<file path="config.mk">
export PLATFORM = asap7
export DESIGN_NAME = button_conditioner
export DESIGN_NICKNAME = d
export VERILOG_FILES = /design/src/rtl/button_conditioner.sv
export SDC_FILE = /design/constraint.sdc
export NUM_CORES = 1
export LEC_CHECK = 0
export ABC_AREA = 1
export BUFFER_PORTS_ARGS = -buffer_cell BUFx2_ASAP7_75t_R
export CAP_MARGIN = 20
export CORE_ASPECT_RATIO = 0.75
export CORE_MARGIN = 2
export CORE_UTILIZATION = 45
export CORNER = WC
export DETAILED_ROUTE_END_ITERATION = 10
export PLACE_DENSITY = 0.61
export SETUP_SLACK_MARGIN = 50.0
export SLEW_MARGIN = 10
export SYNTH_ARGS = -nofsm -noshare
export SYNTH_HDL_FRONTEND = slang
export SYNTH_SLANG_ARGS = --single-unit
</file>
<file path="constraint.sdc">
# times in ps, capacitances in fF
create_clock -name CLK25M -period 405 [get_ports CLK25M]
set_input_delay 81 -clock CLK25M [delete_from_list [all_inputs] [get_ports CLK25M]]
set_output_delay 81 -clock CLK25M [all_outputs]
set_load 5 [all_outputs]
</file>
<file path="src/rtl/button_conditioner.sv">
// Push-button conditioner: per-button 2-flop synchroniser, debounce filter,
// press-pulse / auto-repeat FSM, and left/right lock-out.
module button_conditioner #(
    parameter int unsigned     N_BTN        = 3,
    parameter int unsigned     DEBOUNCE_CYC = 250000,
    parameter int unsigned     REPEAT_DELAY = 5000000,
    parameter int unsigned     REPEAT_RATE  = 1250000,
    parameter logic [N_BTN-1:0] REPEAT_MASK = '1,
    parameter bit              LR_LOCK      = 1'b1
) (
    input  logic             CLK25M,
    input  logic             Reset,
    input  logic [N_BTN-1:0] BtnRaw,
    output logic [N_BTN-1:0] Level,
    output logic [N_BTN-1:0] Pulse,
    output logic [N_BTN-1:0] Held
);

    localparam int unsigned CNT_W = $clog2(DEBOUNCE_CYC);
    localparam int unsigned TMR_MAX = (REPEAT_DELAY > REPEAT_RATE) ? REPEAT_DELAY : REPEAT_RATE;
    localparam int unsigned TMR_W = $clog2(TMR_MAX);

    localparam logic [CNT_W-1:0] CNT_LAST   = CNT_W'(DEBOUNCE_CYC - 1);
    localparam logic [TMR_W-1:0] DELAY_LOAD = TMR_W'(REPEAT_DELAY - 1);
    localparam logic [TMR_W-1:0] RATE_LOAD  = TMR_W'(REPEAT_RATE - 1);

    typedef enum logic [1:0] {StIdle, StHold, StRepeat} state_e;

    logic [N_BTN-1:0] sync1_q;
    logic [N_BTN-1:0] sync2_q;
    logic [N_BTN-1:0] level_bus;
    logic [N_BTN-1:0] pulse_bus;
    logic [N_BTN-1:0] held_bus;
    logic             lock;

    // Two-flop synchroniser for the asynchronous button levels.
    always_ff @(posedge CLK25M or negedge Reset) begin
        if (!Reset) begin
            sync1_q <= '0;
            sync2_q <= '0;
        end else begin
            sync1_q <= BtnRaw;
            sync2_q <= sync2_d_unused_guard(sync1_q);
        end
    end

    function automatic logic [N_BTN-1:0] sync2_d_unused_guard(input logic [N_BTN-1:0] v);
        return v;
    endfunction

    // Lock-out is judged on the debounced levels seen when a pulse is generated.
    if (N_BTN >= 2) begin : g_lock
        assign lock = LR_LOCK && level_bus[0] && level_bus[1];
    end else begin : g_nolock
        assign lock = 1'b0;
    end

    for (genvar i = 0; i < N_BTN; i++) begin : g_btn
        localparam bit LOCKABLE = (i < 2);

        logic [CNT_W-1:0] cnt_q;
        logic             lvl_q;
        logic             lvl_prev_q;
        logic             pulse_q;
        logic [TMR_W-1:0] tmr_q;
        state_e           state_q;
        logic             lock_bit;

        assign lock_bit = LOCKABLE && lock;

        // Debounce: accept a new level only after DEBOUNCE_CYC consecutive mismatching cycles.
        always_ff @(posedge CLK25M or negedge Reset) begin
            if (!Reset) begin
                cnt_q <= '0;
                lvl_q <= 1'b0;
            end else if (sync2_q[i] == lvl_q) begin
                cnt_q <= '0;
            end else if (cnt_q == CNT_LAST) begin
                lvl_q <= sync2_q[i];
                cnt_q <= '0;
            end else begin
                cnt_q <= cnt_q + 1'b1;
            end
        end

        // Press / hold / auto-repeat FSM with registered pulse output.
        always_ff @(posedge CLK25M or negedge Reset) begin
            if (!Reset) begin
                state_q    <= StIdle;
                tmr_q      <= '0;
                pulse_q    <= 1'b0;
                lvl_prev_q <= 1'b0;
            end else begin
                pulse_q    <= 1'b0;
                lvl_prev_q <= lvl_q;
                case (state_q)
                    StIdle: begin
                        if (lvl_q && !lvl_prev_q) begin
                            pulse_q <= !lock_bit;
                            tmr_q   <= DELAY_LOAD;
                            state_q <= StHold;
                        end
                    end
                    StHold: begin
                        if (!lvl_q) begin
                            state_q <= StIdle;
                        end else if (tmr_q == '0) begin
                            // Without repeat enabled the timer just parks at zero.
                            if (REPEAT_MASK[i]) begin
                                pulse_q <= !lock_bit;
                                tmr_q   <= RATE_LOAD;
                                state_q <= StRepeat;
                            end
                        end else begin
                            tmr_q <= tmr_q - 1'b1;
                        end
                    end
                    StRepeat: begin
                        if (!lvl_q) begin
                            state_q <= StIdle;
                        end else if (tmr_q == '0) begin
                            pulse_q <= !lock_bit;
                            tmr_q   <= RATE_LOAD;
                        end else begin
                            tmr_q <= tmr_q - 1'b1;
                        end
                    end
                    default: state_q <= StIdle;
                endcase
            end
        end

        assign level_bus[i] = lvl_q;
        assign pulse_bus[i] = pulse_q;
        assign held_bus[i]  = (state_q != StIdle);
    end

    assign Level = level_bus;
    assign Pulse = pulse_bus;
    assign Held  = held_bus;

endmodule

</file>
Word-level counts from Yosys, hierarchy flattened
Cells that the tools add are included.
W data, S select, Z words.
- magnitude comparators: 0
- $mul: 0
- equal/unequal tests: 24
- bitwise gates (word level): 3
- muxes and demuxes: 45
- divide/modulo/power cells: 0
- reductions and logical operators: 32
- shift-type cells: 0
- $add $sub $neg: 6
- operators with widths (cell ; number):
    $mux W23 ; 9
    $pmux W23 S2 ; 3
    $mux W18 ; 6
    $logic_not A23 Y1 ; 3
    $sub A23 B1 Y23 const B ; 3
    $add A18 B1 Y18 const B ; 3
    $eq A18 B18 Y1 const B ; 3
    $mux W2 ; 12
    $pmux W2 S3 ; 3
    $reduce_and A3 Y1 ; 6
    $ne A2 B2 Y1 const B ; 6
    $reduce_bool A2 Y1 ; 6
    $mux W1 ; 9
    $ne A3 B3 Y1 const B ; 3
    $eq A2 B1 Y1 const B ; 3
    $eq A2 B2 Y1 const B ; 3
    $logic_not A2 Y1 ; 3
    $ne A2 B1 Y1 const B ; 3
    $pmux W1 S2 ; 3
    $reduce_and A2 Y1 ; 3
    $reduce_or A2 Y1 ; 3
    $logic_and A1 B1 Y1 ; 4
    $logic_not A1 Y1 ; 4
    $eq A1 B1 Y1 ; 3
    $not A1 Y1 ; 3
- input port bits: 5
- flip-flop bits (word level): 144
- latch bits: 0
- memory bits (read-only): 0
- word-level logic and storage cells: 130
- bits in writable memories: 0
- memories kept: 0
- output and inout bits: 9

Logic depth before layout (Yosys ltp)
Gate-level depths: netlist of the first run.
- depth in word-level cells: 5
- gate-level depth with buffers: 9
- mapped depth without buffers: 9

Worst setup path after synthesis of the first run
No wires, ideal clock.
- kind: reg-to-reg
- start: register g_btn[1].tmr_q[6]
- end: register g_btn[1].tmr_q[8]
- clock period less this slack: 423.4 ps
- required time: 364.3 ps
- data arrival time: 382.7 ps
- setup time: 40.7 ps
- cell stages (with the launch flop): 8
- path slack: -18.4 ps
- path through: DFFASRHQNx1 -> NAND2x1 -> NOR2x1 -> NAND2x1 -> NOR2x1 -> NAND2x1 -> OAI21x1 -> AOI22x1
- word-level cells in the longest chain between the ends: 4
- ends and longest elaborated chain (item ; RTL line ; source):
    start: declaration ; 65 ; logic [TMR_W-1:0] tmr_q;
    start signal: assignment ; 115 ; tmr_q <= tmr_q - 1'b1;
    start signal: assignment ; 125 ; tmr_q <= tmr_q - 1'b1;
    $sub A23 B1 Y23 / $logic_not A23 Y1 (equally long branches) ; - ;
    $mux W23 (*) ; 107, 121 ;
    $mux W23 (*) ; 119 ; if (!lvl_q) begin
    $pmux W23 S2 (*) ; 96 ; case (state_q)
Every way passes the cells marked *; elsewhere a longest branch is shown, timed or not. The select of a mux whose other input is x is not followed.
A chain may end at the register's enable or synchronous reset.

Final worst setup path of the first run
- start: register g_btn[0].state_q[1]
- end: output Held[0]
- word-level cells in the longest chain between the ends: 1
- ends and longest elaborated chain (item ; RTL line ; source):
    start: declaration ; 66 ; state_e state_q;
    start signal: assignment ; 89 ; state_q <= StIdle;
    start signal: assignment ; 101 ; state_q <= StHold;
    start signal: assignment ; 106 ; state_q <= StIdle;
    $reduce_bool A2 Y1 ; 135 ; assign held_bus[i] = (state_q != StIdle);
    end: declaration ; 16 ; output logic [N_BTN-1:0] Held
Every way passes these cells.

==> flow_metrics.py, run 1 <==
metrics = {
    "run_status": {
        "status": "finished, violations left",
        "failed_checks": "negative setup slack",
    },
    "global_route": {
        "grt_pass1_wl_um": 4290,
        "grt_overflow": 0,
        "grt_pass1_vias": 8621,
        "grt_usage_pct": 7.39,
        "grt_start_max_net_pins": 49,
    },
    "job": {
        "maxCapViolations": 0,
    },
    "detailed_routing": {
        "drtIter0Drc": 215,
        "vias": 9781,
        "drc": 0,
        "routedWlPerCell_um": 1.72,
        "antenna_left": 0,
        "firstDrtPassIters": 4,
        "avgViaCountPerCell": 6.38,
        "wl_um": 2640,
    },
    "finish": {
        "mostFrequentLayoutCell": "BUFx2",
        "fin_cells": 1533,
        "antennaDiodeCount": 0,
        "most-common-layout-cells": "BUFx2 (174), DFFASRHQNx1 (144), TIEHIx1 (144)",
        "final_nets": 1418,
        "drive_above_1_share_pct": 40.8,
        "areaGrowthSynthToFinish_pct": 38.0,
        "fill_cells": 1497,
    },
    "critical_path": {
        "crit_required_ps": 324,
        "startpoint_type": "flip-flop",
        "worstSetupPathType": "flip-flop to output port",
        "r2r_start": "g_btn[0].state_q[1]$_DFFE_PN0P_",
        "arrival_ps": 334,
        "worstSetupEndpointType": "output port",
        "cp_max_fo": 2,
        "reg2regPathDepth": 9,
        "reg2reg_slack_ps": -8,
        "r2r-end": "g_btn[0].tmr_q[15]$_DFFE_PN0P_",
    },
    "placement": {
        "post-place-ws_ps": -8.97,
        "dp_cells": 1318,
        "globalplace.congestion": 0.567,
        "io_buffer_count": 13,
        "dp_hpwl_um": 1870,
    },
    "sta": {
        "slew_violations": 0,
        "layout_setup_ws_ps": -9.55,
        "slew_headroom_pct": 67.6,
        "hold_slack_ps": 20.8,
        "skew_ps": 7.90,
        "period_share_pct": 102,
        "rsz0062_at_grt": "true",
        "hold_viol": 0,
        "setup_viol": 11,
        "worstMarginPinSlew_ps": 104,
        "finalCriticalPeriod_ps": 415,
        "max_freq_ghz": 2.41,
    },
    "floorplan": {
        "initial_core_util_pct": 45.7,
        "num_rows": 54,
        "core_um2": 286,
        "io-pin-count": 14,
        "die_y_um": 18.8,
        "die-width_um": 23.7,
        "dieArea_um2": 444,
    },
    "clocking": {
        "cts_sinks": 144,
        "clock-root-buffer": "BUFx4",
        "cts_tree": "built",
        "worstSkewPairLatency_ps": 127,
        "cts_buffer_depth": 2,
        "clk_pin_slew_ps": 24,
        "numCtsBuffers": 17,
        "h-tree-depth": 4,
    },
    "logic_synthesis": {
        "ys_types": 31,
        "synth-seq-cells": 144,
        "synth_flop_cell": "DFFASRHQNx1",
        "ys_seq_area_share_pct": 41.8,
        "synthArstFlopShare_pct": 100,
        "syn_inst": 958,
        "yosysWarnings": 1,
        "avgSynthCellArea_um2": 0.136,
        "syn-cell-area_um2": 131,
    },
    "power": {
        "p_leak_nw": 2650,
        "power_uw": 516,
        "p_per_area_mw_per_mm2": 2860,
        "peakVddDrop_v": 0.00163,
    },
    "min_path": {
        "holdCritPathClass": "input port to asynchronous set/reset pin",
    },
}
worst max path at each step:
stage,from,to,slack (ps),cells after the start
floorplan,g_btn[2].tmr_q[11]$_DFFE_PN0P_,g_btn[2].tmr_q[15]$_DFFE_PN0P_,-8,7
global placement,g_btn[1].tmr_q[4]$_DFFE_PN0P_,g_btn[1].tmr_q[21]$_DFFE_PN0P_,1,7
detailed placement,g_btn[1].tmr_q[4]$_DFFE_PN0P_,g_btn[1].tmr_q[21]$_DFFE_PN0P_,-9,7
CTS,g_btn[0].state_q[0]$_DFFE_PN0P_,Held[0],-12,4
global route,g_btn[0].state_q[1]$_DFFE_PN0P_,Held[0],-27,4
finish,g_btn[0].state_q[1]$_DFFE_PN0P_,Held[0],-10,4
worst max-delay path, cell delays in order (launching register included):
cell and delay [ps]:
DFFASRHQNx1 99, AND2x4 42, BUFx6f 27, INVx4 11
BUFx6f 26
kinds of logic (layout without fill, tap and decap cells):
group,count (synthesis),count (layout),synth area share [%]
buffers and inverters,158,482,5.89
DFF,144,144,41.8
and+or+nand+nor,445,445,33.6
AOI/OAI and AO/OA,191,191,16.3
other,1,144,0.0335
xor gates and xnor gates,19,19,2.33
state kept, by name, indices dropped and copies added, names as in the netlist:
name	flops
g_btn.state_q	6
sync2_q	3
g_btn.lvl_q	3
g_btn.cnt_q	54
g_btn.pulse_q	3
g_btn.tmr_q	69
sync1_q	3
g_btn.lvl_prev_q	3
power breakdown:
part           switching [mW]  leakage, nW  internal (mW)
combinational          0.0218         2290        0.00992
sequential            0.00146          264          0.186
clock                   0.135         92.1          0.159
total                   0.158         2650          0.355
cell usage after synthesis, types with 8 or more instances:
library cell | count | area, um^2
DFFASRHQNx1 | 144 | 54.6
AND3x1 | 61 | 5.34
BUFx2 | 14 | 1.02
AOI21x1 | 52 | 6.07
OR3x1 | 16 | 1.40
AND4x1 | 14 | 1.43
INVx1 | 132 | 5.77
OAI21x1 | 55 | 6.42
OR2x2 | 8 | 0.700
XOR2x2 | 16 | 2.57
OA21x2 | 21 | 2.14
AOI22x1 | 14 | 2.04
NOR3x1 | 16 | 2.57
NAND2x1 | 127 | 11.1
NOR2x2 | 9 | 1.31
AO21x1 | 43 | 3.76
AND2x2 | 45 | 3.94
NOR2x1 | 105 | 9.19
NAND3x1 | 30 | 4.81
layout make-up:
cell class | instances | area, um^2 | area share, %
multi-input combinational | 655 | 75.0 | 41.6
clock buffer | 20 | 3.72 | 2.06
inverter | 137 | 6.91 | 3.83
sequential | 144 | 54.6 | 30.3
clock inverter | 11 | 1.21 | 0.671
tap | 108 | 3.15 | 1.75
tie | 144 | 6.30 | 3.49
timing repair buffer | 314 | 29.3 | 16.3
per-layer routing:
layer  GRT usage, %  wire [um]  up-vias
M1                -          -     3844
M2             19.8       1180     5541
M3             13.3       1230      365
M4             1.67        204       31
M5             1.34         30        0
M6                0          0        0
M7                0          0        -
what timing repair did:
action	CTS	global route
pin swaps	104	90
hold endpoints to repair	56	2
gates cloned	2	0
hold buffers	11	2
setup endpoints to repair	120	125
setup buffers	110	59
through the flow:
stage / setup TNS [ps] / utilization, % / instance area [um^2]
global route: -313 / 63.1 / 180
CTS: -32.3 / 59.8 / 171
detailed placement: -24.6 / 52.8 / 151
global placement: 0 / 52.8 / 151
finish: -45.5 / 63.1 / 180
floorplan: -36.0 / - / 139
(Power assumes the default switching activity.)
==> run 2: changes to the inputs <==
- MAX_ROUTING_LAYER: default -> M5
==> run 2 against run 1 <==
  * The run still ends with negative setup slack unresolved
  * Final cell count down 0.39%
  * Wire length down 0.61%
  * Via count down 1.2%
  * Global-route usage up 2.3 points
  * Clock power up 3%
  * Final area down 0.67%
  * Worst hold slack worse by 6.0 ps
  * Critical endpoint unchanged
==> flow_metrics.py, run 2 (synthesized netlist as in run 1, its figures left out) <==
metrics = {
    "finish": {
        "largest_reg_flops": 69,
        "largestRegisters": "g_btn.tmr_q: 69 flops, g_btn.cnt_q: 54 flops, g_btn.state_q: 6 flops",
        "drive_above_1_share_pct": 40.0,
        "mostFrequentLayoutCell": "BUFx2",
        "antennaDiodeCount": 0,
        "most-common-layout-cells": "BUFx2 (178), DFFASRHQNx1 (144), TIEHIx1 (144)",
        "top_register": "g_btn.tmr_q",
        "areaGrowthSynthToFinish_pct": 37.0,
        "final_nets": 1411,
    },
    "clocking": {
        "h-tree-depth": 4,
        "cts_tree": "built",
        "worstSkewPairLatency_ps": 129,
        "clk_pin_slew_ps": 24,
        "cts_sinks": 144,
        "clock-root-buffer": "BUFx4",
        "numCtsBuffers": 17,
        "cts_buffer_depth": 2,
    },
    "sta": {
        "slew_violations": 0,
        "period_share_pct": 103,
        "layout_setup_ws_ps": -10.6,
        "finalCriticalPeriod_ps": 416,
        "rsz0062_at_grt": "true",
        "max_freq_ghz": 2.41,
        "setup_viol": 7,
        "worstMarginPinSlew_ps": 112,
        "slew_headroom_pct": 65.1,
        "hold_viol": 0,
        "hold_slack_ps": 14.8,
        "skew_ps": 8.38,
    },
    "detailed_routing": {
        "antenna_left": 0,
        "routedWlPerCell_um": 1.72,
        "vias": 9667,
        "drtIter0Drc": 215,
        "drc": 0,
        "wl_um": 2630,
        "avgViaCountPerCell": 6.33,
        "firstDrtPassIters": 3,
    },
    "floorplan": {
        "die-width_um": 23.7,
        "initial_core_util_pct": 45.7,
        "dieArea_um2": 444,
        "io-pin-count": 14,
        "num_rows": 54,
        "core_um2": 286,
        "die_y_um": 18.8,
    },
    "min_path": {
        "holdCritPathClass": "input port to asynchronous set/reset pin",
    },
    "global_route": {
        "grt_usage_pct": 9.72,
        "grt_start_max_net_pins": 54,
        "grt_pass1_vias": 8743,
        "grt_pass1_wl_um": 4330,
        "grt_overflow": 0,
    },
    "placement": {
        "dp_hpwl_um": 1860,
        "post-place-ws_ps": -8.25,
        "globalplace.congestion": 0.630,
        "io_buffer_count": 13,
    },
    "power": {
        "power_uw": 523,
        "p_per_area_mw_per_mm2": 2920,
        "p_leak_nw": 2610,
        "peakVddDrop_v": 0.00228,
    },
    "critical_path": {
        "worstSetupPathType": "flip-flop to output port",
        "worstSetupEndpointType": "output port",
        "arrival_ps": 335,
        "crit_required_ps": 324,
        "cp_max_fo": 2,
        "startpoint_type": "flip-flop",
    },
    "job": {
        "maxCapViolations": 0,
    },
    "run_status": {
        "failed_checks": "negative setup slack",
        "status": "finished, violations left",
    },
}
## run 2: worst paths after layout
| path | to | slack, ps | start | depth (start not counted) |
|---|---|---|---|---|
| worst min register to register | sync2_q[2]$_DFF_PN0_ | 71 | sync1_q[2]$_DFF_PN0_ | 1 |
| worst max register to register | g_btn[0].tmr_q[10]$_DFFE_PN0P_ | -8 | g_btn[0].state_q[1]$_DFFE_PN0P_ | 9 |
| worst max-delay path | Held[0] | -11 | g_btn[0].state_q[1]$_DFFE_PN0P_ | 4 |
| worst min-delay path | g_btn[1].cnt_q[16]$_DFF_PN0_ | 15 | Reset | 3 |
| max in group asynchronous | g_btn[2].cnt_q[4]$_DFF_PN0_ | 329 | Reset | 3 |
| min in group CLK25M | sync1_q[2]$_DFF_PN0_ | 30 | BtnRaw[2] | 4 |
## run 2: repair_timing
action | in CTS | in global routing
pin swaps | 113 | 74
hold buffers | 11 | 0
cloned | 2 | 0
hold endpoints to repair | 56 | 0
endpoints found under the setup margin | 123 | 123
setup buffers | 126 | 38
## run 2: area by class of cell
cell class	instances	area [um^2]
inverters	137	6.81
clock inverters	14	1.52
flip-flops and latches	144	54.6
well taps	108	3.15
repair buffers	307	28.6
clock buffers	18	3.57
fillers	1533	107
tie cells	144	6.30
multi-input cells	655	74.5
## run 2: metal layers
layer / vias up / track usage [%] / wire length, um / share of wire, %
M5: 0 / 1.44 / 38 / 1.4
M3: 315 / 13.2 / 1190 / 45
M7: - / - / 0 / 0
M1: 3835 / - / - / -
M2: 5486 / 20.2 / 1230 / 47
M4: 31 / 1.82 / 176 / 6.7
M6: 0 / - / 0 / 0
## run 2: power by group
part           total, mW  internal, mW  switching [mW]  leakage (nW)
Combinational     0.0322       0.00863          0.0213          2250
Clock              0.303         0.159           0.143          95.5
Sequential         0.188         0.186         0.00154           264
Total              0.523         0.354           0.166          2610
## run 2: critical path: stages, from the launching register on
cell	delay, ps
DFFASRHQNx1	99
AND2x4	40
BUFx6f	27
INVx4	11
BUFx6f	26
## run 2: stage by stage
step                      utilization [%]  cell area, um^2  std cells  setup TNS, ps
after global routing                 62.6              179       1527           -312
after global placement               52.8              151       1318              0
after floorplan                         -              139       1101          -36.0
final                                62.6              179       1527          -29.1
after CTS                            60.7              173       1489          -39.6
after detailed placement             52.8              151       1318          -17.9
==> run 3: changes to the inputs <==
- CORE_ASPECT_RATIO: 0.75 -> 1.75
==> run 3 against run 2 <==
  * Utilization rose by 0.99 points
  * Largest cell class unchanged
  * Clock power increased by 35%
  * Final cell count increased by 3.1%
  * Sequential share of layout area is 0.22 points lower
  * Wire length is 2.5% higher
  * Critical path depth grew 5
  * Clock skew rose by 1.4 ps
  * Combinational power decreased by 5%
  * The flow still finishes with violations (negative setup slack)
  * Clock-buffer cell count up 6
  * Highest routed layer unchanged
  * Final area rose by 0.72%
==> flow_metrics.py, run 3 (synthesized netlist as in run 1, its figures left out) <==
metrics = {
    "finish": {
        "drive_above_1_share_pct": 39.3,
        "largestRegisters": "g_btn.tmr_q: 69 flops, g_btn.cnt_q: 54 flops, g_btn.state_q: 6 flops",
        "antennaDiodeCount": 0,
        "areaGrowthSynthToFinish_pct": 38.0,
        "top_register": "g_btn.tmr_q",
        "final_nets": 1403,
        "mostFrequentLayoutCell": "BUFx2",
        "register_area_um2": 54.6,
        "fill_cells": 1511,
        "most-common-layout-cells": "BUFx2 (201), DFFASRHQNx1 (144), TIEHIx1 (144)",
        "largest_reg_flops": 69,
        "final_util_pct": 63.6,
        "multi_input_area_um2": 74.3,
    },
    "detailed_routing": {
        "firstDrtPassIters": 4,
        "m2Wirelength_um": 895,
        "wl_um": 2690,
        "top_layer": "M5",
        "drc": 0,
        "drtIter0Drc": 192,
        "wl_m4_um": 90,
        "antenna_left": 0,
        "avgViaCountPerCell": 6.03,
        "m3_length_um": 1650,
        "vias": 9495,
        "routedWlPerCell_um": 1.71,
    },
    "sta": {
        "slew_violations": 0,
        "setup_viol": 2,
        "skew_ps": 9.77,
        "rsz0062_at_grt": "true",
        "fin_tns_setup_ps": -1.09,
        "finalCriticalPeriod_ps": 406,
        "layout_setup_ws_ps": -0.765,
        "period_share_pct": 100,
        "worstMarginPinSlew_ps": 119,
        "hold_viol": 0,
        "slew_headroom_pct": 62.9,
        "max_freq_ghz": 2.46,
    },
    "critical_path": {
        "worstSetupPathType": "flip-flop to flip-flop",
        "startpoint_type": "flip-flop",
        "cp_max_fo": 7,
        "worstSetupEndpointType": "flip-flop",
        "arrival_ps": 485,
        "crit_required_ps": 484,
    },
    "clocking": {
        "h-tree-depth": 4,
        "worstSkewPairLatency_ps": 114,
        "cts_sinks": 144,
        "cts_buffer_depth": 2,
        "cts_tree": "built",
        "clk_pin_slew_ps": 18,
        "numCtsBuffers": 17,
        "clock-root-buffer": "BUFx8",
    },
    "placement": {
        "io_buffer_count": 13,
        "globalplace.congestion": 0.614,
        "post-place-ws_ps": 4.94,
        "dp_hpwl_um": 1960,
    },
    "run_status": {
        "status": "finished, violations left",
        "failed_checks": "negative setup slack",
    },
    "power": {
        "p_leak_nw": 2580,
        "peakVddDrop_v": 0.00237,
        "power_uw": 627,
        "p_per_area_mw_per_mm2": 3480,
    },
    "global_route": {
        "grt_usage_pct": 9.70,
        "grt_pass1_wl_um": 4330,
        "grt_overflow": 0,
        "grt_start_max_net_pins": 42,
        "grt_pass1_vias": 9132,
    },
    "floorplan": {
        "initial_core_util_pct": 46.1,
        "die-width_um": 16.9,
        "io-pin-count": 14,
        "core_um2": 283,
        "die_y_um": 26.5,
        "num_rows": 82,
        "dieArea_um2": 448,
    },
    "min_path": {
        "holdCritPathClass": "input port to flip-flop",
    },
    "job": {
        "maxCapViolations": 0,
    },
}
-- run 3: cell types whose count changed in the layout (fill, tap and decap cells not counted), moves of 3 or more --
cell	previous run	this run
NOR2x2	32	28
NAND2x1	96	99
BUFx16f	0	16
BUFx2	178	201
INVx6	4	0
NOR2x1	82	86
BUFx3	65	49
BUFx10	17	2
NAND2x2	38	35
INVx3	8	12
INVx4	11	4
BUFx6f	52	44
-- run 3: layout make-up --
cell class	instances	area share (%)
tie	144	3.49
clock inverter	8	0.348
timing repair buffer	299	14.8
clock buffer	24	3.49
inverter	137	3.76
multi-input combinational	655	41.2
tap	164	2.65
sequential	144	30.3
-- run 3: final timing paths --
| check | from | endpoint | slack (ps) | depth (start not counted) |
|---|---|---|---|---|
| max in group asynchronous | Reset | g_btn[1].tmr_q[16]$_DFFE_PN0P_ | 243 | 4 |
| min reg2reg | sync1_q[2]$_DFF_PN0_ | sync2_q[2]$_DFF_PN0_ | 68 | 1 |
| max reg2reg | g_btn[1].state_q[1]$_DFFE_PN0P_ | g_btn[1].pulse_q$_DFF_PN0_ | -0.8 | 9 |
| max | g_btn[1].state_q[1]$_DFFE_PN0P_ | g_btn[1].pulse_q$_DFF_PN0_ | -0.8 | 9 |
| min | BtnRaw[2] | sync1_q[2]$_DFF_PN0_ | 20 | 3 |
| min in group asynchronous | Reset | g_btn[0].tmr_q[17]$_DFFE_PN0P_ | 22 | 3 |
-- run 3: metal layers --
metal | up-vias | GRT usage [%]
M7 | - | -
M6 | 0 | -
M5 | 0 | 1.94
M4 | 32 | 1.26
M3 | 229 | 18.5
M2 | 5417 | 13.8
M1 | 3817 | -
-- run 3: timing repair --
item / in CTS / in global routing
setup endpoints to repair: 122 / 116
hold buffers: 9 / 0
pin swaps: 84 / 92
setup buffers: 103 / 42
gates cloned: 1 / 1
resized for setup: 136 / 70
endpoints found under the hold margin: 44 / 0
-- run 3: per-stage QoR --
stage               hold WS (ps)  cells  area [um^2]
finish                      20.3   1575          180
global route                15.1   1575          180
CTS                         14.0   1532          174
detailed placement          68.0   1387          153
global placement            67.6   1387          153
floorplan                   52.8   1101          139
-- run 3: critical path, cell delays in order, from the launching register on --
cell         delay [ps]
DFFASRHQNx1          97
BUFx3                43
INVx2                16
NAND2x2              14
AOI21x1              30
NOR2x2               42
INVx4                30
OAI21x1              40
INVx2                25
AND2x2               33
-- run 3: report_power, final --
part           switching (mW)  internal, mW  leakage, nW
Sequential            0.00152         0.187          264
Clock                   0.146         0.262          144
Combinational          0.0207       0.00760         2170
